### src/rtl/btn_reader_if.sv
// IO-bus slot for the button reader: select, word address, read strobe,
// byte write mask/data and registered read data.
interface btn_reader_if;
  logic        sel;
  logic [1:0]  addr;
  logic        rstrb;
  logic [3:0]  wmask;
  logic [31:0] wdata;
  logic [31:0] rdata;

  modport master (output sel, addr, rstrb, wmask, wdata, input rdata);
  modport slave  (input sel, addr, rstrb, wmask, wdata, output rdata);
endinterface

### src/rtl/btn_reader.sv
// Push-button reader: 2-FF synchroniser, debounce, press counter, sticky
// press/release flags and an interrupt, exposed as four IO-bus registers.
module btn_reader #(
  parameter int DEBOUNCE_CYCLES = 270000,
  parameter bit ACTIVE_LOW      = 1'b1,
  parameter int CNT_W           = 8
) (
  input  logic         clk,
  input  logic         reset,
  input  logic         btn,
  btn_reader_if.slave  bus,
  output logic         irq
);

  localparam int              DB_W   = $clog2(DEBOUNCE_CYCLES);
  localparam logic [DB_W-1:0] DB_MAX = DB_W'(DEBOUNCE_CYCLES - 1);

  localparam logic [1:0] A_STATUS = 2'd0;
  localparam logic [1:0] A_COUNT  = 2'd1;
  localparam logic [1:0] A_CLEAR  = 2'd2;
  localparam logic [1:0] A_CTRL   = 2'd3;

  logic             sync0_q, sync1_q;
  logic             level_q, level_d;
  logic [DB_W-1:0]  dbcnt_q, dbcnt_d;
  logic             press_pend_q, press_pend_d;
  logic             rel_pend_q, rel_pend_d;
  logic [CNT_W-1:0] count_q, count_d;
  logic             irq_en_q, irq_en_d;
  logic [31:0]      rdata_q, rdata_d;

  logic s, db_done, rise, fall;
  logic wr, rd;
  logic clr_press, clr_rel, clr_cnt;

  logic unused_ok;
  assign unused_ok = ^{bus.wdata[31:9], bus.wdata[7:3], bus.wmask[3:2]};

  // Normalised synced input: 1 means pressed regardless of pin polarity.
  assign s       = sync1_q ^ ACTIVE_LOW;
  assign db_done = (s != level_q) && (dbcnt_q == DB_MAX);
  assign rise    = db_done &  s;
  assign fall    = db_done & ~s;

  assign wr = bus.sel & (|bus.wmask);
  assign rd = bus.sel & bus.rstrb;

  // Only byte lanes 0 and 1 carry meaningful bits.
  assign clr_press = wr && (bus.addr == A_CLEAR) && bus.wmask[0] && bus.wdata[1];
  assign clr_rel   = wr && (bus.addr == A_CLEAR) && bus.wmask[0] && bus.wdata[2];
  assign clr_cnt   = wr && (bus.addr == A_CLEAR) && bus.wmask[1] && bus.wdata[8];

  always_comb begin
    level_d = level_q;
    dbcnt_d = '0;
    if (s != level_q) begin
      if (db_done) level_d = s;
      else         dbcnt_d = dbcnt_q + 1'b1;
    end
  end

  // Set events win over a same-edge W1C, so clears are applied first.
  always_comb begin
    press_pend_d = (press_pend_q & ~clr_press) | rise;
    rel_pend_d   = (rel_pend_q & ~clr_rel) | fall;
    count_d      = clr_cnt ? '0 : count_q;
    if (rise) count_d = count_d + 1'b1;
    irq_en_d = irq_en_q;
    if (wr && (bus.addr == A_CTRL) && bus.wmask[0]) irq_en_d = bus.wdata[0];
  end

  // Read mux uses current register values, so a same-cycle write is not seen.
  always_comb begin
    rdata_d = rdata_q;
    if (rd) begin
      rdata_d = '0;
      case (bus.addr)
        A_STATUS: rdata_d = {29'd0, rel_pend_q, press_pend_q, level_q};
        A_COUNT:  rdata_d = 32'(count_q);
        A_CTRL:   rdata_d = {31'd0, irq_en_q};
        default:  rdata_d = '0;
      endcase
    end
  end

  always_ff @(posedge clk) begin
    if (reset) begin
      sync0_q      <= ACTIVE_LOW;
      sync1_q      <= ACTIVE_LOW;
      level_q      <= 1'b0;
      dbcnt_q      <= '0;
      press_pend_q <= 1'b0;
      rel_pend_q   <= 1'b0;
      count_q      <= '0;
      irq_en_q     <= 1'b0;
      rdata_q      <= '0;
    end else begin
      sync0_q      <= btn;
      sync1_q      <= sync0_q;
      level_q      <= level_d;
      dbcnt_q      <= dbcnt_d;
      press_pend_q <= press_pend_d;
      rel_pend_q   <= rel_pend_d;
      count_q      <= count_d;
      irq_en_q     <= irq_en_d;
      rdata_q      <= rdata_d;
    end
  end

  assign bus.rdata = rdata_q;
  assign irq       = press_pend_q & irq_en_q;

endmodule
### src/flat_wrapper.sv
// flat-port wrapper written by rule: the top's interface ports become plain ports
module btn_reader_flat 
#(
  parameter int DEBOUNCE_CYCLES = 270000,
  parameter bit ACTIVE_LOW      = 1'b1,
  parameter int CNT_W           = 8
)
  (clk, reset, btn, irq, bus_sel, bus_addr, bus_rstrb, bus_wmask, bus_wdata, bus_rdata);
  btn_reader_if bus_i ();
  input  logic clk;
  input  logic reset;
  input  logic btn;
  output logic irq;
  input wire logic [$bits(bus_i.sel)-1:0] bus_sel;
  input wire logic [$bits(bus_i.addr)-1:0] bus_addr;
  input wire logic [$bits(bus_i.rstrb)-1:0] bus_rstrb;
  input wire logic [$bits(bus_i.wmask)-1:0] bus_wmask;
  input wire logic [$bits(bus_i.wdata)-1:0] bus_wdata;
  output wire logic [$bits(bus_i.rdata)-1:0] bus_rdata;
  assign bus_i.sel = bus_sel;
  assign bus_i.addr = bus_addr;
  assign bus_i.rstrb = bus_rstrb;
  assign bus_i.wmask = bus_wmask;
  assign bus_i.wdata = bus_wdata;
  assign bus_rdata = bus_i.rdata;
  btn_reader #(.DEBOUNCE_CYCLES(DEBOUNCE_CYCLES), .ACTIVE_LOW(ACTIVE_LOW), .CNT_W(CNT_W)) u_core (.clk(clk), .reset(reset), .btn(btn), .bus(bus_i), .irq(irq));
endmodule
### config.mk
export PLATFORM = asap7
export DESIGN_NAME = btn_reader_flat
export DESIGN_NICKNAME = d
export VERILOG_FILES = /design/src/rtl/btn_reader_if.sv /design/src/rtl/btn_reader.sv /design/src/flat_wrapper.sv
export SDC_FILE = /design/constraint.sdc
export NUM_CORES = 1
export LEC_CHECK = 0
export ABC_AREA = 0
export BUFFER_PORTS_ARGS = -buffer_cell BUFx2_ASAP7_75t_R
export CORE_AREA = 1 1 7.8 11.3
export CORNER = TC
export CTS_CLUSTER_SIZE = 12
export DETAILED_ROUTE_END_ITERATION = 8
export DIE_AREA = 0 0 8.8 12.3
export PLACE_DENSITY = 0.74
export REMOVE_ABC_BUFFERS = 1
export SKIP_CTS_REPAIR_TIMING = 1
export SYNTH_ARGS = -nofsm -noshare
export SYNTH_HDL_FRONTEND = slang
export SYNTH_SLANG_ARGS = --single-unit
### constraint.sdc
# times in ps, capacitances in fF
create_clock -name clk -period 330 [get_ports clk]
set_input_delay 33 -clock clk [delete_from_list [all_inputs] [get_ports clk]]
set_output_delay 33 -clock clk [all_outputs]
set_load 5 [all_outputs]
==> reports/qor.txt, run 1 <==
status -> finished, final reports clean
Avg Inst Size Synth -> 0.124 um2
Via density -> 5.78
area share of and/or/nand/nor cells after synthesis -> 34.7%
diodes inserted -> 0
largest net degree at the start of global routing -> 20
final setup fails -> 0
top cell type's share of synthesized area -> 38.6%
CTS tree -> done
Setup CP Type -> reg2reg
actual slew at the worst max-slew pin -> 73.8 ps
H-tree depth -> 2
all-layer global routing usage -> 6.16%
Overflow after GRT -> 0
wire length per cell -> 1.43 um
leakage power -> 31.1 nW
clock sink count -> 41
Seq cells post-synth -> 41
vias in the first global route -> 1978
largest family of logic cells by synthesized area -> simple AND/OR/NAND/NOR gates
max_slew headroom -> 76.9%
DRC -> 0
Synth async-reset ratio -> 0%
hpwl dp -> 398 um
P&R area growth vs syn -> 13.6%
CP startpoint -> u_core.dbcnt_q[12]
vias post-DR -> 2068
DR iter-0 viols -> 35
Place WS -> 10.4 ps
Slew Viols, Final -> 0
Synth area leaders -> DFFHQNx1 (39%), BUFx2 (6.8%), NAND2x1 (5.6%)
XOR/XNOR share of the synthesized area -> 3.63%
initial core utilization -> 45.9%
Unique masters post-synth -> 29
Chip Width -> 8.80 um
peak supply drop -> 0.00190 V
cell count of the worst reg-to-reg path -> 5
complex-gate fraction of the synthesized area -> 12.3%
post-synthesis sequential area ratio -> 38.6%
IO buf count -> 21
largest buffer count on any clock path -> 2
minimum clock period -> 319 ps
min-delay src -> bus_wdata[0]
synth warn -> 1
Hold Crit Class -> in2reg
Worst-path clk slew -> 37 ps
CTS Buf Count -> 5
placed instance area -> 34.2 um2
Fin. Hold Viols -> 0
adder-cell share of the synthesized area -> 0%
Slowest-stage cell, CP -> OR5x2
Max Cap Viol -> 0
Fmax -> 3.14 GHz
die footprint -> 108 um2
core area -> 67.4 um2
Main synth FF type -> DFFHQNx1
Post-Syn Area -> 31.0 um2
Slowest Stage Delay on Critical Path -> 72 ps
cell count after placement -> 346
post-route cell area -> 35.2 um2
GPL Wtd Cong -> 0.528
hold depth -> 3
period utilisation layout -> 96.6%
Final ANT Viol Nets -> 0
skew final -> 5.10 ps
global-route wire length before repair -> 876 um
Min Hold Slack -> 9.62 ps
RR Startpoint -> u_core.dbcnt_q[12]
I/O pin count -> 76
setup_tns -> 0 ps
CP Capture Type -> flip-flop
Crit path arrival time -> 360 ps
Root Buffer -> BUFx2
Worst Path Max Fanout -> 7
CP Cell Sequence -> OR4x1 -> OR3x1 -> OR5x2 -> OR5x1 -> OAI21x1
DRT Pass-1 Iters -> 4
PwrDens -> 6960 nW/um2
Routed WL -> 511 um
fin worst setup slack -> 11.3 ps
Die Span Y -> 12.3 um
Nets -> 326
Synth Instances -> 249
Setup crit start kind -> flip-flop
Required @ worst endpoint -> 371 ps
layout cell share with drive strength beyond 1 -> 31.3%
post-synth top area cell -> DFFHQNx1
# rows -> 37
final std cells w/o fill -> 358
Clock Latency Late Sink -> 54 ps
-- per-layer routing --
metal / track usage, % / vias up / share of wire, % / wire, um
M6: 0 / 0 / 0 / 0
M2: 12.2 / 1070 / 34 / 173
M3: 13.1 / 94 / 53 / 272
M7: 0 / - / 0 / 0
M1: - / 872 / - / -
M4: 1.99 / 32 / 7.4 / 38
M5: 2.68 / 0 / 5.1 / 26
-- worst max-delay path, delay by kind of cell (launching register included) --
kind,cells,cell delay (ps)
and+or+nand+nor,4,231
DFF,1,64
AOI/OAI and AO/OA,1,10
-- power by group --
group | leakage [nW] | internal (mW) | switching, mW | total [mW]
Combinational | 21.5 | 0.00649 | 0.0181 | 0.0246
Sequential | 8.99 | 0.147 | 0.000607 | 0.147
Clock | 0.622 | 0.0252 | 0.0475 | 0.0726
Total | 31.1 | 0.179 | 0.0661 | 0.245
-- logic make-up (layout without fill, tap and decap cells) --
family | count (synthesis) | after routing
other cells | 1 | 24
flops | 41 | 41
buf+inv | 51 | 63
compound gates | 33 | 33
xor+xnor | 7 | 7
simple gates | 116 | 116
-- placed cells by master (no fill, tap or decap), drive strengths merged --
cell,n
AND5,1
NAND2,20
XNOR2,1
TIELO,24
AO21,10
OAI22,5
AND4,7
BUF,44
XOR2,6
AND3,18
AND2,19
OR4,11
OR2,7
OAI21,9
OA21,2
INV,19
DFFHQN,41
AOI21,2
NOR2,11
OR3,15
AO211,1
OA211,4
NOR3,1
OR5,6
-- synth_stat cells (2+ instances only) --
library cell   n
AND2x2        18
AND3x1        17
AND4x1         7
AO21x1         9
AOI21x1        2
BUFx2         29
BUFx3          3
DFFHQNx1      41
INVx1         18
NAND2x1       20
NOR2x1        11
OA211x2        4
OA21x2         2
OAI21x1        9
OAI22x1        5
OR2x2          7
OR3x1         15
OR4x1         11
OR5x1          6
XOR2x2         6
-- area by class of cell --
cell class	count	area (um2)
Clock buffer	7	0.554
Clock inverter	1	0.0729
Fill cell	366	32.3
Inverter	18	0.787
Multi-Input combinational cell	156	15.7
Sequential cell	41	12.0
Tap cell	74	2.16
Tie cell	24	1.05
Timing Repair Buffer	37	2.89
-- stage by stage --
step                util (%)  power (mW)
floorplan                  -       0.172
global placement        50.7       0.178
detailed placement      50.7       0.178
CTS                     51.7       0.245
global route            52.2       0.251
finish                  52.2       0.245
-- path summary, 6_finish.rpt --
path / endpoint / slack (ps)
max: u_core.count_q[6] / 11
min: u_core.irq_en_q / 10
max reg2reg: u_core.count_q[6] / 11
min reg2reg: u_core.sync1_q / 41
-- state kept, by name (all words and copies together) (netlist names) --
register,cells
u_core.sync1_q,1
u_core.bus.rdata,8
u_core.press_pend_q,1
u_core.rel_pend_q,1
u_core.sync0_q,1
u_core.level_q,1
u_core.count_q,8
u_core.irq_en_q,1
u_core.dbcnt_q,19
No activity file was read; power rests on OpenSTA's default activity.
==> run 2: changes to the inputs <==
--- a/config.mk
+++ b/config.mk
@@ -5,13 +5,13 @@
 export SDC_FILE = /design/constraint.sdc
 export NUM_CORES = 1
 export LEC_CHECK = 0
-export ABC_AREA = 0
+export ABC_AREA = 1
 export BUFFER_PORTS_ARGS = -buffer_cell BUFx2_ASAP7_75t_R
-export CORE_AREA = 1 1 7.8 11.3
+export CORE_AREA = 1 1 8.4 12.2
 export CORNER = TC
 export CTS_CLUSTER_SIZE = 12
 export DETAILED_ROUTE_END_ITERATION = 8
-export DIE_AREA = 0 0 8.8 12.3
+export DIE_AREA = 0 0 9.4 13.2
 export PLACE_DENSITY = 0.74
 export REMOVE_ABC_BUFFERS = 1
 export SKIP_CTS_REPAIR_TIMING = 1
==> run 2 against run 1 <==
Compared with the run above: worst setup slack gained 17 ps; fmax grew 5.6%; largest power group unchanged; global-route usage shrank 0.15 points; non-clock buffer count shrank 8; cell count grew 19%.
==> reports/qor.txt, run 2 <==
Via density -> 5.32 (-7.9%)
Overflow after GRT -> 0 (unchanged)
Min Hold Slack -> 2.44 ps (-7.18 ps)
actual slew at the worst max-slew pin -> 76.5 ps (+2.73 ps)
final setup fails -> 0 (unchanged)
multi-input logic area -> 21.4 um2 (+36%)
DR iter-0 viols -> 12 (-66%)
# rows -> 41 (+11%)
hpwl dp -> 487 um (+22%)
M4 routed WL -> 44 um (+16%)
synth warn -> 1 (unchanged)
I/O pin count -> 76 (unchanged)
M3 routed WL -> 330 um (+21%)
FF/Latch Area -> 12.0 um2 (unchanged)
Clock Latency Late Sink -> 57 ps (+3 ps)
Worst-path clk slew -> 25 ps (-12 ps)
Fin. Hold Viols -> 0 (unchanged)
most frequent cells in the layout -> INVx1 (49), DFFHQNx1 (41), NOR2x1 (34), NAND2x1 (30)
Seq cells post-synth -> 41 (unchanged)
wire length on M2 -> 176 um (+1.7%)
switch share -> 24.9% (-2.1 points)
most common cell in the synthesized netlist -> INVx1
Avg Inst Size Synth -> 0.121 um2 (-2.5%)
fin worst setup slack -> 28.2 ps (+16.8 ps)
DRC -> 0 (unchanged)
layout cell share with drive strength beyond 1 -> 28.2% (-3.1 points)
Synth Instances -> 315 (+27%)
max_slew headroom -> 76.1% (-0.85 points)
leakage power -> 33.9 nW (+9.0%)
Worst Path Max Fanout -> 5 (-2)
die footprint -> 124 um2 (+15%)
Routed WL -> 572 um (+12%)
setup_tns -> 0 ps (unchanged)
global-route wire length before repair -> 977 um (+12%)
CTS Buf Count -> 5 (unchanged)
Slew Viols, Final -> 0 (unchanged)
r2r setup slk -> 28 ps (+17 ps)
Crit path arrival time -> 347 ps (-13 ps)
IO buf count -> 23 (+9.5%)
PwrDens -> 6950 nW/um2 (about the same)
Root Buffer -> BUFx4
wire length per cell -> 1.34 um (-5.9%)
status -> finished, final reports clean
Setup CP Type -> reg2reg
Synth async-reset ratio -> 0% (unchanged)
Main synth FF type -> DFFHQNx1
H-tree depth -> 2 (unchanged)
Required @ worst endpoint -> 376 ps (+4 ps)
Synth area leaders -> DFFHQNx1 (31%), NOR2x1 (7.8%), NAND2x1 (6.9%)
cell count of the worst reg-to-reg path -> 9 (+4)
Hold Crit Class -> in2reg
Place WS -> 27.6 ps (+17.2 ps)
Unique masters post-synth -> 33 (+14%)
Largest Register -> u_core.dbcnt_q
P&R area growth vs syn -> 11.5%
largest buffer count on any clock path -> 2 (unchanged)
Switch Pwr -> 0.0738 mW (+12%)
max FFs per register -> 19 (unchanged)
Internal Power -> 0.222 mW (+24%)
Die Span Y -> 13.2 um (+7.3%)
post-synthesis sequential area ratio -> 31.3% (-7.3 points)
GPL Wtd Cong -> 0.518 (-1.9%)
min-delay src -> bus_wdata[2]
peak supply drop -> 0.00242 V (+28%)
cell count after placement -> 417 (+21%)
all-layer global routing usage -> 6.00% (-0.15 points)
period utilisation layout -> 91.5% (-5.1 points)
clock sink count -> 41 (unchanged)
Final ANT Viol Nets -> 0 (unchanged)
clock share of power -> 38.8% (+9.1 points)
Setup crit start kind -> flip-flop
post-synth top area cell -> DFFHQNx1
core area -> 81.3 um2 (+21%)
top post-synthesis cells by count -> INVx1 (49), DFFHQNx1 (41), NOR2x1 (34)
top cell type's share of synthesized area -> 31.3% (-7.3 points)
largest net degree at the start of global routing -> 15 (-25%)
diodes inserted -> 0 (unchanged)
CP startpoint -> u_core.dbcnt_q[0]
Fill cells -> 435 (+19%)
most common cell after layout, fill and taps aside -> INVx1
RR Startpoint -> u_core.dbcnt_q[0]
Gate power share -> 10.7% (+0.7 points)
final std cells w/o fill -> 426 (+19%)
vias in the first global route -> 2359 (+19%)
hold depth -> 3 (unchanged)
minimum clock period -> 302 ps (-16.8 ps)
CTS tree -> done
Reg power frac -> 50.5% (-9.8 points)
Nets -> 386 (+18%)
Fmax -> 3.31 GHz (+5.6%)
RSZ-0062 raised after global routing -> false
initial core utilization -> 47.0% (+1.1 points)
skew final -> 3.63 ps (-1.47 ps)
Chip Width -> 9.40 um (+6.8%)
Post-Syn Area -> 38.2 um2 (+23%)
DRT Pass-1 Iters -> 2 (-2)
Max Cap Viol -> 0 (unchanged)
CP Capture Type -> flip-flop
vias post-DR -> 2267 (+9.6%)
-- run 2: routing by layer --
layer | track usage (%) | part of all wire (%) | up-vias
M1 | - | - | 987
M2 | 9.86 | 31 | 1174
M3 | 14.8 | 58 | 79
M4 | 2.09 | 7.7 | 27
M5 | 1.89 | 3.7 | 0
M6 | 0 | 0 | 0
M7 | 0 | 0 | -
-- run 2: worst paths after layout --
kind	end
worst min-delay path	u_core.rel_pend_q
worst max-delay path	u_core.dbcnt_q[16]
worst max register to register	u_core.dbcnt_q[16]
worst min register to register	u_core.sync1_q
-- run 2: power groups by stage --
| stage | clock network (mW) | logic (mW) | registers [mW] |
|---|---|---|---|
| 2_1_floorplan | 0 | 0.0237 | 0.156 |
| 5_1_grt | 0.120 | 0.0332 | 0.150 |
| 6_report | 0.115 | 0.0317 | 0.149 |
| 3_5_place_dp | 0 | 0.0314 | 0.156 |
| 4_1_cts | 0.117 | 0.0315 | 0.150 |
| 3_3_place_gp | 0 | 0.0313 | 0.156 |
-- run 2: layout make-up --
| class | instances | area share [%] |
|---|---|---|
| Inverter | 54 | 5.75 |
| Timing Repair Buffer | 29 | 5.14 |
| Clock inverter | 1 | 0.171 |
| Sequential cell | 41 | 28.1 |
| Clock buffer | 7 | 2.50 |
| Tie cell | 24 | 2.46 |
| Tap cell | 82 | 5.61 |
| Multi-Input combinational cell | 188 | 50.3 |
-- run 2: stage by stage --
| stage | util, % | area [um2] | power, mW |
|---|---|---|---|
| 4_1_cts | 52.3 | 42.5 | 0.298 |
| 3_5_place_dp | 50.9 | 41.4 | 0.187 |
| 3_3_place_gp | 50.9 | 41.4 | 0.187 |
| 2_1_floorplan | - | 36.9 | 0.179 |
| 6_report | 52.4 | 42.6 | 0.296 |
| 5_1_grt | 52.4 | 42.6 | 0.303 |
-- run 2: critical path, cell delays in order (launching register included) --
cell      delay [ps]
DFFHQNx1          73
NOR2x2            33
NAND3x2           25
NOR2x2            21
NAND3x2           23
NOR2x2            21
NAND2x2           26
NOR2x2            22
XOR2x2            34
NOR2x2             9
-- run 2: logic make-up (layout without fill, tap and decap cells) --
kind of cell,Yosys count,after routing,share of synthesized area (%)
simple gates,135,135,40.0
buf+inv,85,91,12.5
compound gates,49,49,14.3
flops,41,41,31.3
xor+xnor,4,4,1.72
other cells,1,24,0.115
==> run 3: changes to the inputs <==
--- a/config.mk
+++ b/config.mk
@@ -12,7 +12,7 @@
 export CTS_CLUSTER_SIZE = 12
 export DETAILED_ROUTE_END_ITERATION = 8
 export DIE_AREA = 0 0 9.4 13.2
-export PLACE_DENSITY = 0.74
+export PLACE_DENSITY = 0.76
 export REMOVE_ABC_BUFFERS = 1
 export SKIP_CTS_REPAIR_TIMING = 1
 export SYNTH_ARGS = -nofsm -noshare
==> constraint.sdc (replaced) <==
# times in ps, capacitances in fF
create_clock -name clk -period 330 [get_ports clk]
set_input_delay 16.5 -clock clk [delete_from_list [all_inputs] [get_ports clk]]
set_output_delay 16.5 -clock clk [all_outputs]
set_load 5 [all_outputs]
==> run 3 against run 2 <==
Compared with the run above: hold slack got worse by 1.0 ps; non-clock buffer count rose by 8; clock skew fell by 0.60 ps; die area did not move; critical path type unchanged; critical endpoint unchanged; largest cell class unchanged.
==> reports/qor.txt, run 3 (synthesis results as in run 2) <==
status -> finished, final reports clean
Setup crit start kind -> flip-flop
Die Span Y -> 13.2 um (unchanged)
IO buf count -> 23 (unchanged)
vias post-DR -> 2294 (+1.2%)
H-tree depth -> 2 (unchanged)
wire length on M2 -> 188 um (+6.8%)
P&R area growth vs syn -> 13.1%
M3 routed WL -> 339 um (+2.7%)
CTS tree -> done
clock share of power -> 39.0% (+0.2 points)
r2r setup slk -> 34 ps (+6 ps)
FF/Latch Area -> 12.0 um2 (unchanged)
Clock Latency Late Sink -> 57 ps (about the same)
Worst Path Max Fanout -> 5 (unchanged)
switch share -> 25.4% (+0.50 points)
Reg power frac -> 49.9% (-0.6 points)
wire length per cell -> 1.36 um (+1.1%)
layout cell share with drive strength beyond 1 -> 29.8% (+1.6 points)
Hold Crit Class -> in2reg
CTS Buf Count -> 5 (unchanged)
Fill cells -> 428 (-1.6%)
Worst-path clk slew -> 26 ps (about the same)
Nets -> 394 (+2.1%)
Fmax -> 3.38 GHz (+1.9%)
M4 routed WL -> 42 um (-4.5%)
max_slew headroom -> 76.3% (+0.17 points)
PwrDens -> 6930 nW/um2 (-0.30%)
Required @ worst endpoint -> 376 ps (about the same)
Fin. Hold Viols -> 0 (unchanged)
most common cell after layout, fill and taps aside -> INVx1
DRT Pass-1 Iters -> 3 (+1)
GPL Wtd Cong -> 0.523 (+0.89%)
Max Cap Viol -> 0 (unchanged)
Largest Register -> u_core.dbcnt_q
all-layer global routing usage -> 6.11% (+0.11 points)
I/O pin count -> 76 (unchanged)
most frequent cells in the layout -> INVx1 (49), DFFHQNx1 (41), NOR2x1 (34), BUFx2 (31), NAND2x1 (30)
final setup fails -> 0 (unchanged)
Final ANT Viol Nets -> 0 (unchanged)
Root Buffer -> BUFx4
hpwl dp -> 479 um (-1.7%)
peak supply drop -> 0.00253 V (+4.7%)
minimum clock period -> 296 ps (-5.66 ps)
max FFs per register -> 19 (unchanged)
DRC -> 0 (unchanged)
Routed WL -> 589 um (+3.0%)
initial core utilization -> 47.0% (unchanged)
global-route wire length before repair -> 993 um (+1.6%)
# rows -> 41 (unchanged)
CP Capture Type -> flip-flop
clock sink count -> 41 (unchanged)
multi-input logic area -> 21.4 um2 (unchanged)
RSZ-0062 raised after global routing -> false
core area -> 81.3 um2 (unchanged)
setup_tns -> 0 ps (unchanged)
vias in the first global route -> 2369 (+0.42%)
Internal Power -> 0.223 mW (+0.42%)
die footprint -> 124 um2 (unchanged)
DR iter-0 viols -> 17 (+5)
Setup CP Type -> reg2reg
largest net degree at the start of global routing -> 15 (unchanged)
Chip Width -> 9.40 um (unchanged)
Switch Pwr -> 0.0762 mW (+3.1%)
post-layout utilization of the core -> 53.1% (+0.74 points)
period utilisation layout -> 89.7% (-1.7 points)
Via density -> 5.29 (-0.67%)
Overflow after GRT -> 0 (unchanged)
Crit path arrival time -> 342 ps (-5 ps)
largest buffer count on any clock path -> 2 (unchanged)
leakage power -> 34.7 nW (+2.3%)
actual slew at the worst max-slew pin -> 75.9 ps (-0.548 ps)
Slew Viols, Final -> 0 (unchanged)
skew final -> 3.03 ps (-0.600 ps)
Gate power share -> 11.0% (+0.3 points)
diodes inserted -> 0 (unchanged)
[run 3: area by class of cell]
cell class                      count  area share (%)
Sequential cell                    41            27.7
Inverter                           54            5.67
Clock inverter                      1           0.169
Tap cell                           82            5.54
Timing Repair Buffer               37            6.45
Clock buffer                        7            2.46
Tie cell                           24            2.43
Multi-Input combinational cell    188            49.6
[run 3: stage by stage]
step	area, um2	cells	hold WS (ps)	total power, mW	setup WS (ps)
detailed placement	41.5	418	43.3	0.187	31.9
global route	43.2	434	2.61	0.306	21.0
global placement	41.5	418	42.9	0.187	34.5
floorplan	36.9	307	11.2	0.179	43.8
CTS	42.6	426	-21.4	0.298	33.7
finish	43.2	434	1.40	0.299	33.8
[run 3: layer usage]
layer	up-vias	global-route usage [%]	share of wire [%]
M3	72	14.8	58
M7	-	0	0
M6	0	0	0
M5	0	1.96	3.2
M4	31	2.03	7.1
M2	1188	10.5	32
M1	1003	-	-
[run 3: power by group through the flow]
stage                     combinational (mW)  sequential (mW)  clock, mW
after detailed placement              0.0314            0.156          0
after floorplan                       0.0237            0.156          0
after CTS                             0.0315            0.149      0.117
after global routing                  0.0345            0.150      0.122
final                                 0.0330            0.149      0.117
after global placement                0.0313            0.156          0
[run 3: path summary, 6_finish.rpt]
kind | endpoint | cells after the start | from
hold reg to reg | u_core.sync1_q | 1 | u_core.sync0_q
hold / removal | u_core.count_q[6] | 3 | reset
setup / recovery | u_core.dbcnt_q[16] | 9 | u_core.dbcnt_q[0]
setup reg to reg | u_core.dbcnt_q[16] | 9 | u_core.dbcnt_q[0]
[run 3: worst max-delay path, cell delays in order, from the launching register on]
cell and delay [ps]:
DFFHQNx1 73, NOR2x2 33, NAND3x2 25, NOR2x2 20, NAND3x2 23, NOR2x2 20
NAND2x2 24, NOR2x2 22, XOR2x2 34, NOR2x2 9
